Note: the PDK is modified. The flow below ran on ASAP7 with modified .lib files, in which the cells' delays, pin capacitances and power were randomly rescaled. The results are therefore not those of the original ASAP7. The other PDK files (.lef, .gds, wire RC) are unchanged.

$ cat src/rtl/branch_seq.sv
// ---------------------------------------------------------------------------
// branch_seq -- branch / jump resolution sequencer
//
// Purpose
//   Accepts one branch or jump request at a time, resolves its condition and
//   target, and then sequences the front-end reaction:
//     * illegal encoding   -> exc_illegal + br_done (not counted)
//     * not taken          -> br_done two cycles after the request
//     * taken, misaligned  -> exc_misalign + br_done, no redirect
//     * taken, aligned     -> redirect handshake, then a FLUSH_CYC-cycle
//                             flush pulse with br_done in its last cycle
//   Every output is driven straight from a flop.
//
// Parameters
//   XLEN      datapath width
//   FLUSH_CYC flush pulse length in cycles (1..15)
//   CNT_W     statistics counter width
//
// Ports
//   clk, rst_n                 clock, asynchronous active-low reset
//   br_valid / br_ready        request handshake (ready only while idle)
//   br_type                    00 B-type, 01 JAL, 10 JALR, 11 reserved
//   funct3                     B-type condition select
//   rs1_data, rs2_data         comparison operands (rs1 is the JALR base)
//   pc, imm                    instruction address, sign-extended immediate
//   redirect_valid/_pc/_ack    fetch redirect handshake
//   flush                      kill younger instructions
//   br_done, br_taken          completion pulse and resolved outcome
//   link_data                  pc+4 for JAL/JALR, 0 for B-type
//   exc_misalign, exc_illegal  one-cycle exception pulses
//   br_cnt, taken_cnt          resolved / taken request counters (wrapping)
// ---------------------------------------------------------------------------
module branch_seq #(
  parameter int XLEN      = 32,
  parameter int FLUSH_CYC = 2,
  parameter int CNT_W     = 16
) (
  input  logic             clk,
  input  logic             rst_n,
  input  logic             br_valid,
  output logic             br_ready,
  input  logic [1:0]       br_type,
  input  logic [2:0]       funct3,
  input  logic [XLEN-1:0]  rs1_data,
  input  logic [XLEN-1:0]  rs2_data,
  input  logic [XLEN-1:0]  pc,
  input  logic [XLEN-1:0]  imm,
  output logic             redirect_valid,
  output logic [XLEN-1:0]  redirect_pc,
  input  logic             redirect_ack,
  output logic             flush,
  output logic             br_done,
  output logic             br_taken,
  output logic [XLEN-1:0]  link_data,
  output logic             exc_misalign,
  output logic             exc_illegal,
  output logic [CNT_W-1:0] br_cnt,
  output logic [CNT_W-1:0] taken_cnt
);

  // Request encodings
  localparam logic [1:0] TYPE_B    = 2'b00;
  localparam logic [1:0] TYPE_JAL  = 2'b01;
  localparam logic [1:0] TYPE_JALR = 2'b10;

  localparam logic [2:0] F3_BEQ  = 3'b000;
  localparam logic [2:0] F3_BNE  = 3'b001;
  localparam logic [2:0] F3_BLT  = 3'b100;
  localparam logic [2:0] F3_BGE  = 3'b101;
  localparam logic [2:0] F3_BLTU = 3'b110;
  localparam logic [2:0] F3_BGEU = 3'b111;

  // Value loaded into the flush down-counter on redirect acknowledge; the
  // counter then holds the number of flush cycles still to follow.
  localparam logic [3:0] FLUSH_LAST = 4'(FLUSH_CYC - 1);

  typedef enum logic [1:0] {
    IDLE  = 2'd0,
    EVAL  = 2'd1,
    REDIR = 2'd2,
    FLUSH = 2'd3
  } stateT;

  stateT            stateReg;
  logic [3:0]       flushCntReg;

  // Request captured at acceptance; EVAL works only from these copies so the
  // upstream stage may change its inputs freely after the handshake.
  logic [1:0]       brTypeReg;
  logic [2:0]       funct3Reg;
  logic [XLEN-1:0]  rs1Reg;
  logic [XLEN-1:0]  rs2Reg;
  logic [XLEN-1:0]  pcReg;
  logic [XLEN-1:0]  immReg;

  // -------------------------------------------------------------------------
  // Resolution datapath (consumed only in EVAL)
  // -------------------------------------------------------------------------
  logic             opEq;
  logic             opLtSigned;
  logic             opLtUnsigned;
  logic             isJump;
  logic             evalIllegal;
  logic             evalTaken;
  logic             evalMisalign;
  logic [XLEN-1:0]  seqTarget;
  logic [XLEN-1:0]  jalrSum;
  logic [XLEN-1:0]  evalTarget;
  logic [XLEN-1:0]  evalLink;

  always_comb begin
    opEq         = (rs1Reg == rs2Reg);
    opLtSigned   = ($signed(rs1Reg) < $signed(rs2Reg));
    opLtUnsigned = (rs1Reg < rs2Reg);

    isJump = (brTypeReg == TYPE_JAL) || (brTypeReg == TYPE_JALR);

    // funct3 010/011 are the only unused B-type encodings.
    evalIllegal = (brTypeReg == 2'b11) ||
                  ((brTypeReg == TYPE_B) && (funct3Reg[2:1] == 2'b01));

    evalTaken = 1'b0;
    if (isJump) begin
      evalTaken = 1'b1;
    end else if (brTypeReg == TYPE_B) begin
      case (funct3Reg)
        F3_BEQ:  evalTaken = opEq;
        F3_BNE:  evalTaken = !opEq;
        F3_BLT:  evalTaken = opLtSigned;
        F3_BGE:  evalTaken = !opLtSigned;
        F3_BLTU: evalTaken = opLtUnsigned;
        F3_BGEU: evalTaken = !opLtUnsigned;
        default: evalTaken = 1'b0;
      endcase
    end

    // Both sums wrap modulo 2^XLEN; JALR clears bit 0 of its sum.
    seqTarget  = pcReg + immReg;
    jalrSum    = rs1Reg + immReg;
    evalTarget = (brTypeReg == TYPE_JALR) ? {jalrSum[XLEN-1:1], 1'b0} : seqTarget;

    evalMisalign = evalTaken && (evalTarget[1:0] != 2'b00);
    evalLink     = isJump ? (pcReg + XLEN'(4)) : '0;
  end

  // -------------------------------------------------------------------------
  // Sequencer with registered outputs
  // -------------------------------------------------------------------------
  always_ff @(posedge clk or negedge rst_n) begin
    if (!rst_n) begin
      stateReg       <= IDLE;
      br_ready       <= 1'b1;
      redirect_valid <= 1'b0;
      redirect_pc    <= '0;
      flush          <= 1'b0;
      br_done        <= 1'b0;
      br_taken       <= 1'b0;
      link_data      <= '0;
      exc_misalign   <= 1'b0;
      exc_illegal    <= 1'b0;
      br_cnt         <= '0;
      taken_cnt      <= '0;
      flushCntReg    <= '0;
      brTypeReg      <= '0;
      funct3Reg      <= '0;
      rs1Reg         <= '0;
      rs2Reg         <= '0;
      pcReg          <= '0;
      immReg         <= '0;
    end else begin
      // Pulse outputs default low so none can last more than one cycle.
      br_done      <= 1'b0;
      br_taken     <= 1'b0;
      exc_misalign <= 1'b0;
      exc_illegal  <= 1'b0;

      case (stateReg)
        IDLE: begin
          // br_ready is high throughout IDLE, so br_valid alone accepts.
          if (br_valid) begin
            brTypeReg <= br_type;
            funct3Reg <= funct3;
            rs1Reg    <= rs1_data;
            rs2Reg    <= rs2_data;
            pcReg     <= pc;
            immReg    <= imm;
            br_ready  <= 1'b0;
            stateReg  <= EVAL;
          end
        end

        EVAL: begin
          if (evalIllegal) begin
            exc_illegal <= 1'b1;
            br_done     <= 1'b1;
            link_data   <= '0;
            br_ready    <= 1'b1;
            stateReg    <= IDLE;
          end else begin
            // The resolved target is published for every legal request, so
            // a misaligned jump still reports where it would have gone.
            // redirect_pc then stays put until the next request resolves.
            redirect_pc <= evalTarget;
            link_data   <= evalLink;
            if (!evalTaken || evalMisalign) begin
              exc_misalign <= evalMisalign;
              br_done      <= 1'b1;
              br_cnt       <= br_cnt + CNT_W'(1);
              br_ready     <= 1'b1;
              stateReg     <= IDLE;
            end else begin
              redirect_valid <= 1'b1;
              stateReg       <= REDIR;
            end
          end
        end

        REDIR: begin
          if (redirect_ack) begin
            redirect_valid <= 1'b0;
            flush          <= 1'b1;
            flushCntReg    <= FLUSH_LAST;
            stateReg       <= FLUSH;
            // A one-cycle flush is also the last flush cycle.
            if (FLUSH_CYC == 1) begin
              br_done   <= 1'b1;
              br_taken  <= 1'b1;
              br_cnt    <= br_cnt + CNT_W'(1);
              taken_cnt <= taken_cnt + CNT_W'(1);
            end
          end
        end

        FLUSH: begin
          if (flushCntReg == 4'd0) begin
            flush    <= 1'b0;
            br_ready <= 1'b1;
            stateReg <= IDLE;
          end else begin
            flushCntReg <= flushCntReg - 4'd1;
            // Entering the final flush cycle: completion rides along with it.
            if (flushCntReg == 4'd1) begin
              br_done   <= 1'b1;
              br_taken  <= 1'b1;
              br_cnt    <= br_cnt + CNT_W'(1);
              taken_cnt <= taken_cnt + CNT_W'(1);
            end
          end
        end

        default: begin
          redirect_valid <= 1'b0;
          flush          <= 1'b0;
          br_ready       <= 1'b1;
          stateReg       <= IDLE;
        end
      endcase
    end
  end

endmodule

$ cat config.mk
export PLATFORM = asap7
export DESIGN_NAME = branch_seq
export DESIGN_NICKNAME = d
export VERILOG_FILES = /design/src/rtl/branch_seq.sv
export SDC_FILE = /design/constraint.sdc
export NUM_CORES = 1
export LEC_CHECK = 0
export BC_NLDM_LIB_FILES = /design/modified/asap7sc7p5t_AO_RVT_FF_nldm_211120.lib /design/modified/asap7sc7p5t_INVBUF_RVT_FF_nldm_220122.lib /design/modified/asap7sc7p5t_OA_RVT_FF_nldm_211120.lib /design/modified/asap7sc7p5t_SIMPLE_RVT_FF_nldm_211120.lib /design/modified/asap7sc7p5t_SEQ_RVT_FF_nldm_220123.lib
export CAP_MARGIN = 20
export CORE_MARGIN = 3
export CORE_UTILIZATION = 32
export CORNER = BC
export DETAILED_ROUTE_END_ITERATION = 10
export DONT_BUFFER_PORTS = 1
export SLEW_MARGIN = 30
export SYNTH_ARGS = -nofsm -noshare
export SYNTH_HDL_FRONTEND = slang
export SYNTH_SLANG_ARGS = --single-unit
$ cat constraint.sdc
# times in ps, capacitances in fF
create_clock -name clk -period 600 [get_ports clk]
set_clock_uncertainty 5 [all_clocks]
set_input_delay 60 -clock clk [delete_from_list [all_inputs] [get_ports clk]]
set_output_delay 60 -clock clk [all_outputs]
set_load 3 [all_outputs]
$ cat asap7_excerpts/config.mk
# Some lines of asap7/config.mk
# A value set with ?= is a default, which the design's own settings replace.
export DONT_USE_CELLS          = *x1p*_ASAP7* *xp*_ASAP7*
export DONT_USE_CELLS          += SDF* ICG*
export MIN_ROUTING_LAYER       ?= M2
export MIN_CLK_ROUTING_LAYER   ?= M4
export MAX_ROUTING_LAYER       ?= M7
$ cat asap7_excerpts/tech.lef
# Some lines of asap7/lef/asap7_tech_1x_201209.lef
LAYER M1
  TYPE ROUTING ;
  DIRECTION VERTICAL ;
  PITCH 0.036 ;
  WIDTH 0.018 ;
END M1
LAYER M2
  TYPE ROUTING ;
  DIRECTION HORIZONTAL ;
  WIDTH 0.018 ;
  PITCH 0.045 0.036 ;
END M2
LAYER M3
  TYPE ROUTING ;
  DIRECTION VERTICAL ;
  PITCH 0.036 ;
  WIDTH 0.018 ;
END M3
LAYER M4
  TYPE ROUTING ;
  DIRECTION HORIZONTAL ;
  PITCH 0.048 ;
  WIDTH 0.024 ;
END M4
LAYER M5
  TYPE ROUTING ;
  DIRECTION VERTICAL ;
  PITCH 0.048 ;
  WIDTH 0.024 ;
END M5
LAYER M6
  TYPE ROUTING ;
  DIRECTION HORIZONTAL ;
  PITCH 0.064 ;
  WIDTH 0.032 ;
END M6
LAYER M7
  TYPE ROUTING ;
  DIRECTION VERTICAL ;
  PITCH 0.064 ;
  WIDTH 0.032 ;
  TYPE ROUTING ;
  DIRECTION VERTICAL ;
END M7
# Some lines of asap7/lef/asap7sc7p5t_28_R_1x_220121a.lef
SITE asap7sc7p5t
  CLASS CORE ;
  SIZE 0.054 BY 0.270 ;
END asap7sc7p5t
$ cat asap7_excerpts/setRC.tcl
# Some lines of asap7/setRC.tcl
# Resistance in kohm and capacitance in fF, per um of wire. Final timing uses extracted values instead.
set_layer_rc -layer M2 -resistance 4.62311E-02 -capacitance 1.84542E-01
set_layer_rc -layer M3 -resistance 3.63251E-02 -capacitance 1.53955E-01
set_layer_rc -layer M4 -resistance 2.03083E-02 -capacitance 1.89434E-01
set_layer_rc -layer M5 -resistance 1.93005E-02 -capacitance 1.71593E-01
set_layer_rc -layer M6 -resistance 1.18619E-02 -capacitance 1.76146E-01
set_layer_rc -layer M7 -resistance 1.25311E-02 -capacitance 1.47030E-01
set_wire_rc -signal -resistance 3.23151E-02 -capacitance 1.73323E-01
set_wire_rc -clock -resistance 5.13971E-02 -capacitance 1.44549E-01
$ cat asap7_excerpts/modified/cells.lib
/* Modified .lib (not the original ASAP7 values) */
/* An excerpt, not the whole library; the values are the modified ones that the flow read. Cells:
   for some kinds of gate, the type with the most instances after synthesis of run 1. Some cells of
   the worst setup path after layout of run 1 are included. Some of that path's arcs have their
   delay table, with only the index points near the path's slews and loads. Where several tables fit
   an arc's edges, the slowest sets its delay; tables that set no delay on this path are left out.
   The other tables are samples, cut to their first index points. All files have the units and
   conditions of the first. Other cells, attributes and tables are omitted. */
/* /design/modified/asap7sc7p5t_AO_RVT_FF_nldm_211120.lib (modified) */
library (asap7sc7p5t_AO_RVT_FF_nldm_211120) {
  delay_model : table_lookup;
  capacitive_load_unit (1,ff);
  leakage_power_unit : "1pW";
  time_unit : "1ps";
  voltage_unit : "1V";
  nom_voltage : 0.77;
  lu_table_template (delay_template_7x7_x1) {
    variable_1 : input_net_transition;
    variable_2 : total_output_net_capacitance;
  }
  power_lut_template (power_template_7x7_x1) {
    variable_1 : input_transition_time;
    variable_2 : total_output_net_capacitance;
  }
  cell (AO21x1_ASAP7_75t_R) {
    area : 0.08748;
    leakage_power () {
      value : 45.1083;
    }
    pin (Y) {
      direction : output;
      function : "(A1 * A2) + (B)";
      max_capacitance : 46.08;
      internal_power () {
        related_pin : "B";
        when : "(!A1 * !A2)";
        rise_power (power_template_7x7_x1) {
          index_1 ("5, 10");
          index_2 ("0.72, 1.44, 2.88");
          values ( \
            "0.0734922, 0.0769496, 0.0799479", \
            "0.0699634, 0.0728084, 0.0759118" \
          );
        }
      }
    }
    pin (A1) {
      direction : input;
      capacitance : 0.892812;
    }
    pin (A2) {
      direction : input;
      capacitance : 0.913209;
    }
    pin (B) {
      direction : input;
      capacitance : 0.913627;
    }
  }
  cell (AO22x2_ASAP7_75t_R) {
    area : 0.1458;
    pin (Y) {
      direction : output;
      function : "(A1 * A2) + (B1 * B2)";
      max_capacitance : 92.16;
      timing () {
        related_pin : "B2";
        timing_sense : positive_unate;
        timing_type : combinational;
        when : "(!A1 * A2 * B1)";
        cell_rise (delay_template_7x7_x1) {
          index_1 ("5, 10");
          index_2 ("1.44, 2.88");
          values ( \
            "17.6295, 20.5705", \
            "19.2213, 22.2315" \
          );
        }
      }
    }
    pin (A1) {
      direction : input;
      capacitance : 0.824694;
    }
    pin (A2) {
      direction : input;
      capacitance : 0.896318;
    }
    pin (B1) {
      direction : input;
      capacitance : 0.877509;
    }
    pin (B2) {
      direction : input;
      capacitance : 0.934223;
    }
  }
}
/* /design/modified/asap7sc7p5t_INVBUF_RVT_FF_nldm_220122.lib (modified) */
library (asap7sc7p5t_INVBUF_RVT_FF_nldm_211120) {
  lu_table_template (delay_template_7x7_x1) {
    variable_1 : input_net_transition;
    variable_2 : total_output_net_capacitance;
  }
  cell (BUFx2_ASAP7_75t_R) {
    area : 0.0729;
    leakage_power () {
      value : 38.2706;
    }
    pin (Y) {
      direction : output;
      function : "A";
      max_capacitance : 92.16;
      timing () {
        related_pin : "A";
        timing_sense : positive_unate;
        timing_type : combinational;
        cell_rise (delay_template_7x7_x1) {
          index_1 ("5, 10");
          index_2 ("1.44, 2.88");
          values ( \
            "17.5812, 20.7497", \
            "19.6938, 22.8542" \
          );
        }
      }
    }
    pin (A) {
      direction : input;
      capacitance : 0.773236;
    }
  }
  cell (INVx1_ASAP7_75t_R) {
    area : 0.04374;
    leakage_power () {
      value : 14.6773;
    }
    pin (Y) {
      direction : output;
      function : "!A";
      max_capacitance : 46.08;
      timing () {
        related_pin : "A";
        timing_sense : negative_unate;
        timing_type : combinational;
        cell_rise (delay_template_7x7_x1) {
          index_1 ("5, 10, 20");
          index_2 ("0.72, 1.44");
          values ( \
            "6.22915, 8.5977", \
            "8.00181, 10.6146", \
            "10.5105, 13.9811" \
          );
        }
      }
    }
    pin (A) {
      direction : input;
      capacitance : 0.786273;
    }
  }
}
/* /design/modified/asap7sc7p5t_OA_RVT_FF_nldm_211120.lib (modified) */
library (asap7sc7p5t_OA_RVT_FF_nldm_211120) {
  lu_table_template (delay_template_7x7_x1) {
    variable_1 : input_net_transition;
    variable_2 : total_output_net_capacitance;
  }
  cell (OA21x2_ASAP7_75t_R) {
    area : 0.10206;
    leakage_power () {
      value : 46.1733;
    }
    pin (Y) {
      direction : output;
      function : "(A1 * B) + (A2 * B)";
      max_capacitance : 92.16;
      timing () {
        related_pin : "A1";
        timing_sense : positive_unate;
        timing_type : combinational;
        cell_rise (delay_template_7x7_x1) {
          index_1 ("5, 10");
          index_2 ("1.44, 2.88");
          values ( \
            "19.8829, 23.1", \
            "21.7408, 24.9586" \
          );
        }
      }
    }
    pin (A1) {
      direction : input;
      capacitance : 0.655458;
    }
    pin (A2) {
      direction : input;
      capacitance : 0.687399;
    }
    pin (B) {
      direction : input;
      capacitance : 0.6745;
    }
  }
}
/* /design/modified/asap7sc7p5t_SIMPLE_RVT_FF_nldm_211120.lib (modified) */
library (asap7sc7p5t_SIMPLE_RVT_FF_nldm_250407) {
  lu_table_template (delay_template_7x7) {
    variable_1 : input_net_transition;
    variable_2 : total_output_net_capacitance;
  }
  power_lut_template (power_template_7x7) {
    variable_1 : input_transition_time;
    variable_2 : total_output_net_capacitance;
  }
  cell (AND2x2_ASAP7_75t_R) {
    area : 0.08748;
    cell_leakage_power : 46.6086;
    leakage_power () {
      value : 46.6086;
    }
    pin (Y) {
      direction : output;
      function : "(A * B)";
      max_capacitance : 92.16;
      timing () {
        related_pin : "A";
        timing_sense : positive_unate;
        timing_type : combinational;
        cell_rise (delay_template_7x7) {
          index_1 ("5, 10");
          index_2 ("1.44, 2.88, 5.76");
          values ( \
            "21.8431, 25.5833, 32.0351", \
            "23.3011, 27.0377, 33.481" \
          );
        }
      }
    }
    pin (A) {
      direction : input;
      capacitance : 0.820014;
    }
    pin (B) {
      direction : input;
      capacitance : 0.836666;
    }
  }
  cell (MAJx2_ASAP7_75t_R) {
    area : 0.13122;
    cell_leakage_power : 58.2485;
    leakage_power () {
      value : 58.2485;
    }
    pin (Y) {
      direction : output;
      function : "(A * B) + (A * C) + (B * C)";
      max_capacitance : 92.16;
      timing () {
        related_pin : "A";
        timing_sense : positive_unate;
        timing_type : combinational;
        cell_rise (delay_template_7x7) {
          index_1 ("5, 10");
          index_2 ("1.44, 2.88, 5.76");
          values ( \
            "23.9465, 27.6513, 33.9892", \
            "26.0277, 29.7268, 36.0493" \
          );
        }
      }
    }
    pin (A) {
      direction : input;
      capacitance : 0.924125;
    }
    pin (B) {
      direction : input;
      capacitance : 1.75098;
    }
    pin (C) {
      direction : input;
      capacitance : 1.50788;
    }
  }
  cell (NAND2x1_ASAP7_75t_R) {
    area : 0.08748;
    cell_leakage_power : 40.1625;
    leakage_power () {
      value : 40.1625;
    }
    pin (Y) {
      direction : output;
      function : "(!A) + (!B)";
      max_capacitance : 46.08;
      timing () {
        related_pin : "A";
        timing_sense : negative_unate;
        timing_type : combinational;
        cell_rise (delay_template_7x7) {
          index_1 ("5, 10");
          index_2 ("0.72, 1.44");
          values ( \
            "8.45288, 10.6353", \
            "10.2394, 12.4349" \
          );
        }
      }
    }
    pin (A) {
      direction : input;
      capacitance : 1.32715;
    }
    pin (B) {
      direction : input;
      capacitance : 1.32908;
    }
  }
  cell (NOR2x1_ASAP7_75t_R) {
    area : 0.08748;
    cell_leakage_power : 21.1015;
    leakage_power () {
      value : 21.1015;
    }
    pin (Y) {
      direction : output;
      function : "(!A * !B)";
      max_capacitance : 46.08;
      timing () {
        related_pin : "B";
        timing_sense : negative_unate;
        timing_type : combinational;
        cell_rise (delay_template_7x7) {
          index_1 ("20, 40, 80");
          index_2 ("1.44, 2.88, 5.76");
          values ( \
            "22.1387, 30.4452, 44.3829", \
            "28.0968, 38.943, 55.9676", \
            "35.9525, 50.2712, 72.6191" \
          );
        }
      }
    }
    pin (A) {
      direction : input;
      capacitance : 1.40538;
    }
    pin (B) {
      direction : input;
      capacitance : 1.42441;
    }
  }
  cell (OR2x2_ASAP7_75t_R) {
    area : 0.08748;
    cell_leakage_power : 65.1474;
    leakage_power () {
      value : 65.1474;
    }
    pin (Y) {
      direction : output;
      function : "(A) + (B)";
      max_capacitance : 92.16;
    }
    pin (A) {
      direction : input;
      capacitance : 0.694684;
    }
    pin (B) {
      direction : input;
      capacitance : 0.692171;
    }
  }
  cell (OR5x1_ASAP7_75t_R) {
    area : 0.11664;
    pin (Y) {
      direction : output;
      function : "(A) + (B) + (C) + (D) + (E)";
      max_capacitance : 46.08;
      timing () {
        related_pin : "D";
        timing_sense : positive_unate;
        timing_type : combinational;
        cell_fall (delay_template_7x7) {
          index_1 ("20, 40, 80");
          index_2 ("1.44, 2.88, 5.76");
          values ( \
            "38.6175, 44.0155, 52.9459", \
            "41.5774, 47.0051, 55.9438", \
            "45.6888, 51.318, 60.4903" \
          );
        }
      }
    }
    pin (A) {
      direction : input;
      capacitance : 0.686481;
    }
    pin (B) {
      direction : input;
      capacitance : 0.632198;
    }
    pin (C) {
      direction : input;
      capacitance : 0.629774;
    }
    pin (D) {
      direction : input;
      capacitance : 0.630265;
    }
    pin (E) {
      direction : input;
      capacitance : 0.679595;
    }
  }
  cell (TIEHIx1_ASAP7_75t_R) {
    area : 0.04374;
    cell_leakage_power : 0.475665;
    leakage_power () {
      value : 0.475665;
    }
    pin (H) {
      direction : output;
      function : "1";
    }
  }
  cell (XNOR2x2_ASAP7_75t_R) {
    area : 0.16038;
    cell_leakage_power : 84.9008;
    leakage_power () {
      value : 84.9008;
    }
    pin (Y) {
      direction : output;
      function : "(A * B) + (!A * !B)";
      max_capacitance : 92.16;
      timing () {
        related_pin : "B";
        timing_sense : non_unate;
        timing_type : combinational;
        cell_rise (delay_template_7x7) {
          index_1 ("40, 80");
          index_2 ("1.44, 2.88");
          values ( \
            "28.5437, 30.856", \
            "33.8489, 36.1732" \
          );
        }
      }
      internal_power () {
        related_pin : "B";
        rise_power (power_template_7x7) {
          index_1 ("5, 10");
          index_2 ("1.44, 2.88, 5.76");
          values ( \
            "0.884069, 0.898021, 0.909862", \
            "0.875624, 0.888741, 0.901306" \
          );
        }
      }
    }
    pin (A) {
      direction : input;
      capacitance : 1.42856;
    }
    pin (B) {
      direction : input;
      capacitance : 1.33893;
    }
  }
}
/* /design/modified/asap7sc7p5t_SEQ_RVT_FF_nldm_220123.lib (modified) */
library (asap7sc7p5t_SEQ_RVT_FF_nldm_220123) {
  lu_table_template (delay_template_7x7) {
    variable_1 : input_net_transition;
    variable_2 : total_output_net_capacitance;
  }
  power_lut_template (passive_power_template_7x1) {
    variable_1 : input_transition_time;
  }
  cell (DFFASRHQNx1_ASAP7_75t_R) {
    area : 0.37908;
    leakage_power () {
      value : 116.309;
    }
    pin (QN) {
      direction : output;
      function : "IQN";
      max_capacitance : 46.08;
      timing () {
        related_pin : "CLK";
        timing_sense : non_unate;
        timing_type : rising_edge;
        cell_fall (delay_template_7x7) {
          index_1 ("20, 40, 80");
          index_2 ("0.72, 1.44, 2.88, 5.76");
          values ( \
            "51.8881, 56.8629, 64.8959, 77.1271", \
            "57.1588, 62.1293, 70.1506, 82.3918", \
            "64.1603, 69.1247, 77.1506, 89.3862" \
          );
        }
      }
    }
    pin (CLK) {
      direction : input;
      capacitance : 0.613845;
      internal_power () {
        when : "(!D * !RESETN * !SETN * !QN)";
        rise_power (passive_power_template_7x1) {
          index_1 ("5, 10");
          values ( \
            "0.29436, 0.290101" \
          );
        }
      }
    }
    pin (D) {
      direction : input;
      capacitance : 0.760583;
    }
    pin (RESETN) {
      direction : input;
      capacitance : 0.979549;
    }
    pin (SETN) {
      direction : input;
      capacitance : 1.42064;
    }
    ff (IQN,IQNN) {
      clear : "!SETN";
      clocked_on : "CLK";
      next_state : "!D";
      preset : "!RESETN";
    }
  }
}
The following results are with the modified .lib, not the original.
Cells and area after synthesis of run 1, for the excerpt's cell types
cells by type
  library cell      number  area (sq um)
  DFFASRHQNx1       242     91.737
  AO21x1            189     16.534
  INVx1             186     8.136
  AND2x2            119     10.410
  BUFx2             117     8.529
  XNOR2x2           107     17.161
  NAND2x1           101     8.835
  NOR2x1            83      7.261
  OR2x2             73      6.386
  OA21x2            69      7.042
  MAJx2             54      7.086
  OR5x1             9       1.050
  AO22x2            2       0.292
  TIEHIx1           1       0.044
  other types (26)  380     49.645
  total             1732    240.147

Worst setup path after layout of run 1, arc by arc
Loads are pin plus wire capacitance. Wire resistance can move a delay away from a plain table lookup.

launch
  kind = flip-flop to flip-flop
  clock arrival at the launching flip-flop = 97.7 ps

arc by arc
  library cell  arc        edges         input wire delay (ps)  slew at the input (ps)  load (fF)  cell delay (ps)  output arrival (ps)
  DFFASRHQNx1   CLK -> QN  rise -> fall  0.0                    22.4                    1.69       58.8             156.5
  OR5x1         D -> Y     fall -> fall  0.1                    26.2                    4.86       50.6             207.3
  OR5x1         E -> Y     fall -> fall  0.9                    36.2                    5.17       52.6             260.7
  OR5x1         E -> Y     fall -> fall  1.4                    39.3                    4.77       52.2             314.3
  OR5x1         E -> Y     fall -> fall  0.7                    36.8                    3.94       49.4             364.4
  OR4x1         D -> Y     fall -> fall  0.4                    31.8                    4.79       43.9             408.8
  OR5x1         E -> Y     fall -> fall  0.5                    34.7                    4.18       49.9             459.1
  OR3x1         C -> Y     fall -> fall  0.6                    33.2                    5.47       38.9             498.6
  NOR2x1        B -> Y     fall -> rise  1.4                    36.4                    2.89       37.3             537.4
  XNOR2x2       B -> Y     rise -> rise  0.3                    58.6                    1.16       30.5             568.2
  AO22x2        B2 -> Y    rise -> rise  0.1                    9.4                     0.79       17.7             585.9

end of the path
  arrival = 586.0 ps
  data required time = 675.0 ps
  setup slack = 89.0 ps

The following results are with the modified .lib, not the original.
==> results.md, run 1 <==
- Vias: 17,700
- Fillers: 3,669
- Overall Power: 4.99 mW
- Setup TNS: 0 ps
- Initial core utilization: between 30 and 40%
- Worst Hold Class: in2reg
- Syn Area/Cell: 0.139 um^2
- Yosys reg bits: 242
- Vias/cell: slightly above 7
- Fin. max-slew vios: 0
- Max H-tree Level: 1
- Critical Path Fanout Max: 5
- Port bufs: 0
- Nets: 2,385
- Detail Route Antenna Nets: 0
- Uppermost routed layer: M5
- Cell taking the most area after synthesis: DFFASRHQNx1
- Die area: 0.00112 mm^2
- Final min period: ~510 ps
- Worst Min Path Start: imm[26]
- DRT Pass-1 Iters: 4
- Hold Path End: immReg[26]
- Critical path type: reg2reg
- Netlist Area Pre-Place: 240 um^2
- Post-synth cell types: 40
- Worst hold path depth: 4
- RSZ-0062 raised after global routing: no
- Worst setup EP type: register
- R2r setup slk: 89 ps
- CTS Buf Count: 14
- Clock insertion delay at the later pin of the skew report: roughly 100 ps
- Clk slew on worst S/H paths: about 24 ps
- WL final: 6620 um
- Least-Margin Pin Slew: 211 ps
- Die H: 33.4 um
- Max frequency: roughly 2.0 GHz
- Cell area power density: 17,500 mW/mm^2
- Multi-input combinational cell area: 132 um^2
- Max-cap check violation count: 0
- Setup ws final: approximately 89 ps
- Post-Synthesis Cells: about 1,700
- Final Cell Area: ~280 um^2
- Io pins: 240
- Core ar.: between 700 and 800 um^2
- Setup violations, final: 0
- Top cells by count, synth: 242 x DFFASRHQNx1, 189 x AO21x1, 186 x INVx1, 119 x AND2x2, 117 x BUFx2
- First-pass GRT wire length: 9590 um
- Critical Path Start Type: register
- Ys flop type: DFFASRHQNx1
- Synth warnings: 1
- Placed Area: 252 um^2
- Most numerous cell in the Yosys netlist: DFFASRHQNx1
- HPWL after DPL: between 5000 and 6000 um
- Wl on M2: 2550 um
- WL M3: 2960 um
- Drt wl/cell: 2.65 um
- Share of cells above drive strength 1: between 40 and 50%
- M4 wire length: around 750 um
- Pre-CTS WS: 98.4 ps
- Gpl congestion: about 0.61
- Final period utilization: a little under nine tenths
- Leakage Power: between 80 and 90 nW
- Register area share after synthesis: between 30% and 40%
- Initial drt markers: 401
- WP data arrival: 586 ps
- Area Overhead vs Synth: 18.5%
- Overall Global Routing Usage: 6.88%
- Setup bufs post-CTS: 0
- Post-synth ARST share: 100%
- Final hold violation count: 0
- CTS Root Cell: BUFx8
- Total global routing overflow: 0
- Register area: 91.7 um^2
- Longest Clk Path Bufs: 3
- Status: finished clean
- Worst Reg-to-Reg Cells: 10
- FP Rows: 100
- Vias in the first global route: 16,300
- Top post-synthesis cells by area: DFFASRHQNx1 38%, XNOR2x2 7.1%, AO21x1 6.9%
- Largest net degree at the start of global routing: 72
- TritonCTS clock tree: built
- Ant. Diodes: 0
- Reg-to-reg critical path endpoint: link_data[29]
- # DRC: 0
- Area share of the largest cell type after synthesis: 38.2%
- CTS sink cnt: 242
- Worst rel slew slack: between 30 and 40%
- Critical path required time: 675 ps
- Reg2reg start: pcReg[5]
- Die W: 33.4 um
- Maximum vdd ir drop: 4.26 mV
- Util after Layout: 38.6%
## cell usage in the layout (no fill, tap or decap), types with 8 or more instances in the layout
cell	count
AO32x1	27
OR3x1	42
OA211x2	42
AOI21x1	16
NOR2x1	83
XOR2x2	78
BUFx2	353
AO221x1	18
INVx1	186
AO21x1	189
OR2x2	73
TIEHIx1	242
AO22x1	20
MAJx2	54
DFFASRHQNx1	242
BUFx16f	14
AND4x1	10
XNOR2x2	107
AND2x2	119
OR5x1	9
NAND2x1	100
OAI21x1	18
AND3x1	28
BUFx3	13
OA31x2	8
OA21x2	69
OR4x1	19
## worst max-delay path by stage
stage | start | end | slack, ps | depth (start not counted)
2_1_floorplan | pcReg[5] | link_data[31] | 98 | 10
3_3_place_gp | pcReg[5] | link_data[31] | 101 | 10
3_5_place_dp | pcReg[5] | link_data[29] | 98 | 10
4_1_cts | pcReg[5] | link_data[29] | 92 | 10
5_1_grt | pcReg[5] | link_data[31] | 80 | 10
6_report | pcReg[5] | link_data[29] | 89 | 10
## area by class of cell
class,instances,share of cell area [%]
multi-input combinational,1183,46.2
clock buffer,19,1.68
timing repair buffer,377,10.6
clock inverter,3,0.102
sequential,242,32.2
tap,251,2.57
tie,242,3.72
inverter,186,2.86
## metal layers
metal	vias up	GRT usage, %
M7	-	0
M6	0	0
M5	0	2.15
M4	170	2.54
M3	1019	13.1
M2	9926	15.8
M1	6558	-
## timing repair
action                                 in CTS  in global routing
setup endpoints to repair                   0                  0
hold buffers                              350                  1
endpoints found under the hold margin     194                  1
## state kept, by name (all words and copies together), names as in the netlist, 3 cells and up
signal       count
immReg          32
link_data       32
pcReg           32
redirect_pc     32
rs1Reg          32
rs2Reg          32
br_cnt          16
taken_cnt       16
flushCntReg      4
funct3Reg        3
## cells by family after synthesis
group / share of synthesized area (%)
AND/OR/NAND/NOR: 18.7
other: 0.0182
XOR/XNOR: 12.4
flip-flops: 38.2
buffers and inverters: 7.07
adder cells (fa/ha/maj): 3.12
AO/OA/AOI/OAI: 20.6
## stage by stage
step	instances	hold slack, ps
global placement	2122	46.7
detailed placement	2122	47.1
floorplan	1973	22.2
finish	2503	5.93
CTS	2494	0.318
global route	2503	0.770
## report_power, final
part           switching (mW)  internal, mW
registers               0.533         0.834
clock network           0.258         0.204
logic                    1.81          1.35
total                    2.60          2.38
## worst max-delay path: stages (launching register included)
cell	delay [ps]
DFFASRHQNx1	59
OR5x1	51
OR5x1	53
OR5x1	52
OR5x1	49
OR4x1	44
OR5x1	50
OR3x1	39
NOR2x1	37
XNOR2x2	31
AO22x2	18
(Power assumes the default switching activity.)
==> run 2, diff against run 1 <==
--- a/config.mk
+++ b/config.mk
@@ -12,6 +12,7 @@
 export CORNER = BC
 export DETAILED_ROUTE_END_ITERATION = 10
 export DONT_BUFFER_PORTS = 1
+export PLACE_DENSITY = 0.45
 export SLEW_MARGIN = 30
 export SYNTH_ARGS = -nofsm -noshare
 export SYNTH_HDL_FRONTEND = slang
The following results are with the modified .lib, not the original.
==> results.md, run 2 (synthesis results as in run 1) <==
- Status: finished clean
- Max H-tree Level: 1 (unchanged)
- Worst rel slew slack: 35.8% (+1.7 points)
- Max frequency: 1.93 GHz (-1.4%)
- Reg2reg start: pcReg[6]
- Worst stage delay on the critical path: 60 ps (about the same)
- Nets: 2,445 (+2.5%)
- Initial drt markers: 369 (-8.0%)
- Least-Margin Pin Slew: 205 ps (-5.53 ps)
- Share of cells above drive strength 1: 44.7% (+1.4 points)
- CP max-delay cell: DFFASRHQNx1
- Gate power share: 63.2% (about the same)
- RSZ-0062 raised after global routing: no
- HPWL after DPL: 5230 um (-0.37%)
- Die area: 0.00112 mm^2 (unchanged)
- Int Power: 2.41 mW (+1.1%)
- Clk slew on worst S/H paths: 23 ps (about the same)
- Critical Path Fanout Max: 5 (unchanged)
- Fin. max-slew vios: 0 (unchanged)
- FP Rows: 100 (unchanged)
- Vias in the first global route: 16,200 (-0.66%)
- Crit path buf inv count: 0 (unchanged)
- Setup violations, final: 0 (unchanged)
- First-pass GRT wire length: 9800 um (+2.3%)
- Most common cell after layout, fill and taps aside: BUFx2
- Critical path's most frequent cell: OR5x1
- Port bufs: 0 (unchanged)
- Util after Layout: 39.1% (+0.49 points)
- Overall Global Routing Usage: 7.06% (+0.18 points)
- WP data arrival: 589 ps (+3 ps)
- Area Overhead vs Synth: 20.0%
- WL final: 6810 um (+2.9%)
- Total global routing overflow: 0 (unchanged)
- Cell area power density: 17,500 mW/mm^2 (-0.33%)
- Setup ws final: 81.9 ps (-7.14 ps)
- Final hold violation count: 0 (unchanged)
- CTS Buf Count: 15 (+1)
- Sw Ratio: 52.1% (-0.10 points)
- Setup bufs post-CTS: 0 (unchanged)
- Drt wl/cell: 2.66 um (+0.54%)
- Critical Path Start Type: register
- Vias: 17,800 (+0.69%)
- CP Cell Sequence: OR5x1, OR5x1, OR5x1, OR5x1, OR4x1, OR5x1, OR3x1, OR4x1, XOR2x2, AO22x2
- Detail Route Antenna Nets: 0 (unchanged)
- # DRC: 0 (unchanged)
- Final min period: 518 ps (+7.14 ps)
- TritonCTS clock tree: built
- Setup TNS: 0 ps (unchanged)
- Worst Setup SP: pcReg[6]
- Io pins: 240 (unchanged)
- Critical path required time: 671 ps (-4 ps)
- Clock insertion delay at the later pin of the skew report: 103 ps (+4 ps)
- Psw: 2.62 mW (+0.74%)
- Worst Hold Class: in2reg
- Worst Min Path Start: rs1_data[19]
- Longest Clk Path Bufs: 3 (unchanged)
- Hold WS: 6.22 ps (+0.286 ps)
- Core ar.: 738 um^2 (unchanged)
- Die W: 33.4 um (unchanged)
- R2r setup slk: 82 ps (-7 ps)
- Most frequent cells in the layout: 410 x BUFx2, 242 x DFFASRHQNx1, 242 x TIEHIx1, 189 x AO21x1, 186 x INVx1
- Gpl congestion: 0.564 (-7.8%)
- Largest delay share family, worst path: simple AND/OR/NAND/NOR gates
- Die H: 33.4 um (unchanged)
- Vias/cell: 6.95 (-1.6%)
- Critical path type: reg2reg
- Pre-CTS WS: 92.9 ps (-5.51 ps)
- DRT Pass-1 Iters: 4 (unchanged)
- Ant. Diodes: 0 (unchanged)
- Fillers: 3,768 (+2.7%)
- Leakage Power: 82.5 nW (+0.72%)
- Max-cap check violation count: 0 (unchanged)
- Sequential Power Share: 27.1% (-0.3 points)
- CTS sink cnt: 242 (unchanged)
- CTS Root Cell: BUFx8
- Worst setup EP type: register
- Initial core utilization: 32.6% (unchanged)
- Clock Power Share: 9.7% (+0.4 points)
- Final period utilization: 86.4% (+1.2 points)
- Maximum vdd ir drop: 6.39 mV (+50%)
- Largest net degree at the start of global routing: 75 (+4.2%)
run 2: repair_timing:
action | CTS | global route
endpoints found under the hold margin | 206 | 0
endpoints found under the setup margin | 0 | 0
hold buffers | 410 | 0
run 2: area by class of cell:
| class | count | area [um^2] | share of cell area (%) |
|---|---|---|---|
| clock buffers | 18 | 4.91 | 1.71 |
| clock inverters | 4 | 0.598 | 0.207 |
| repair buffers | 436 | 33.3 | 11.6 |
| multi-input cells | 1183 | 132 | 45.7 |
| well taps | 251 | 7.32 | 2.54 |
| inverters | 186 | 8.14 | 2.82 |
| tie cells | 242 | 10.6 | 3.67 |
| flip-flops and latches | 242 | 91.7 | 31.8 |
run 2: final timing paths:
kind / endpoint / cells after the start
max: link_data[31] / 10
min: rs1Reg[19] / 4
max reg2reg: link_data[31] / 10
min reg2reg: link_data[1] / 1
max in group asynchronous: br_taken / 6
min in group asynchronous: br_ready / 4
run 2: power by group through the flow:
stage | Clock [mW] | Sequential (mW) | Combinational (mW)
global route | 0.514 | 1.39 | 3.34
global placement | 0 | 1.38 | 2.98
finish | 0.487 | 1.36 | 3.18
floorplan | 0 | 1.08 | 2.95
detailed placement | 0 | 1.38 | 2.99
CTS | 0.496 | 1.37 | 3.20
run 2: worst min-delay path, delay by kind of cell:
family                 cells  cell delay (ps)
AND/OR/NAND/NOR            1               21
AO/OA/AOI/OAI              1               14
buffers and inverters      2               33
run 2: layer usage:
metal | routed length, um | GRT usage, % | up-vias | share of wire [%]
M1 | - | - | 6677 | -
M2 | 2890 | 16.9 | 10100 | 42
M3 | 3010 | 13.3 | 822 | 44
M4 | 615 | 2.57 | 152 | 9.0
M5 | 296 | 1.85 | 0 | 4.3
M6 | 0 | 0 | 0 | 0
M7 | 0 | 0 | - | 0
run 2: through the flow:
step | cells | instance area (um^2) | power (mW)
finish | 2562 | 288 | 5.03
global route | 2562 | 288 | 5.25
CTS | 2561 | 288 | 5.06
detailed placement | 2129 | 252 | 4.37
global placement | 2127 | 252 | 4.35
floorplan | 1973 | 251 | 4.03
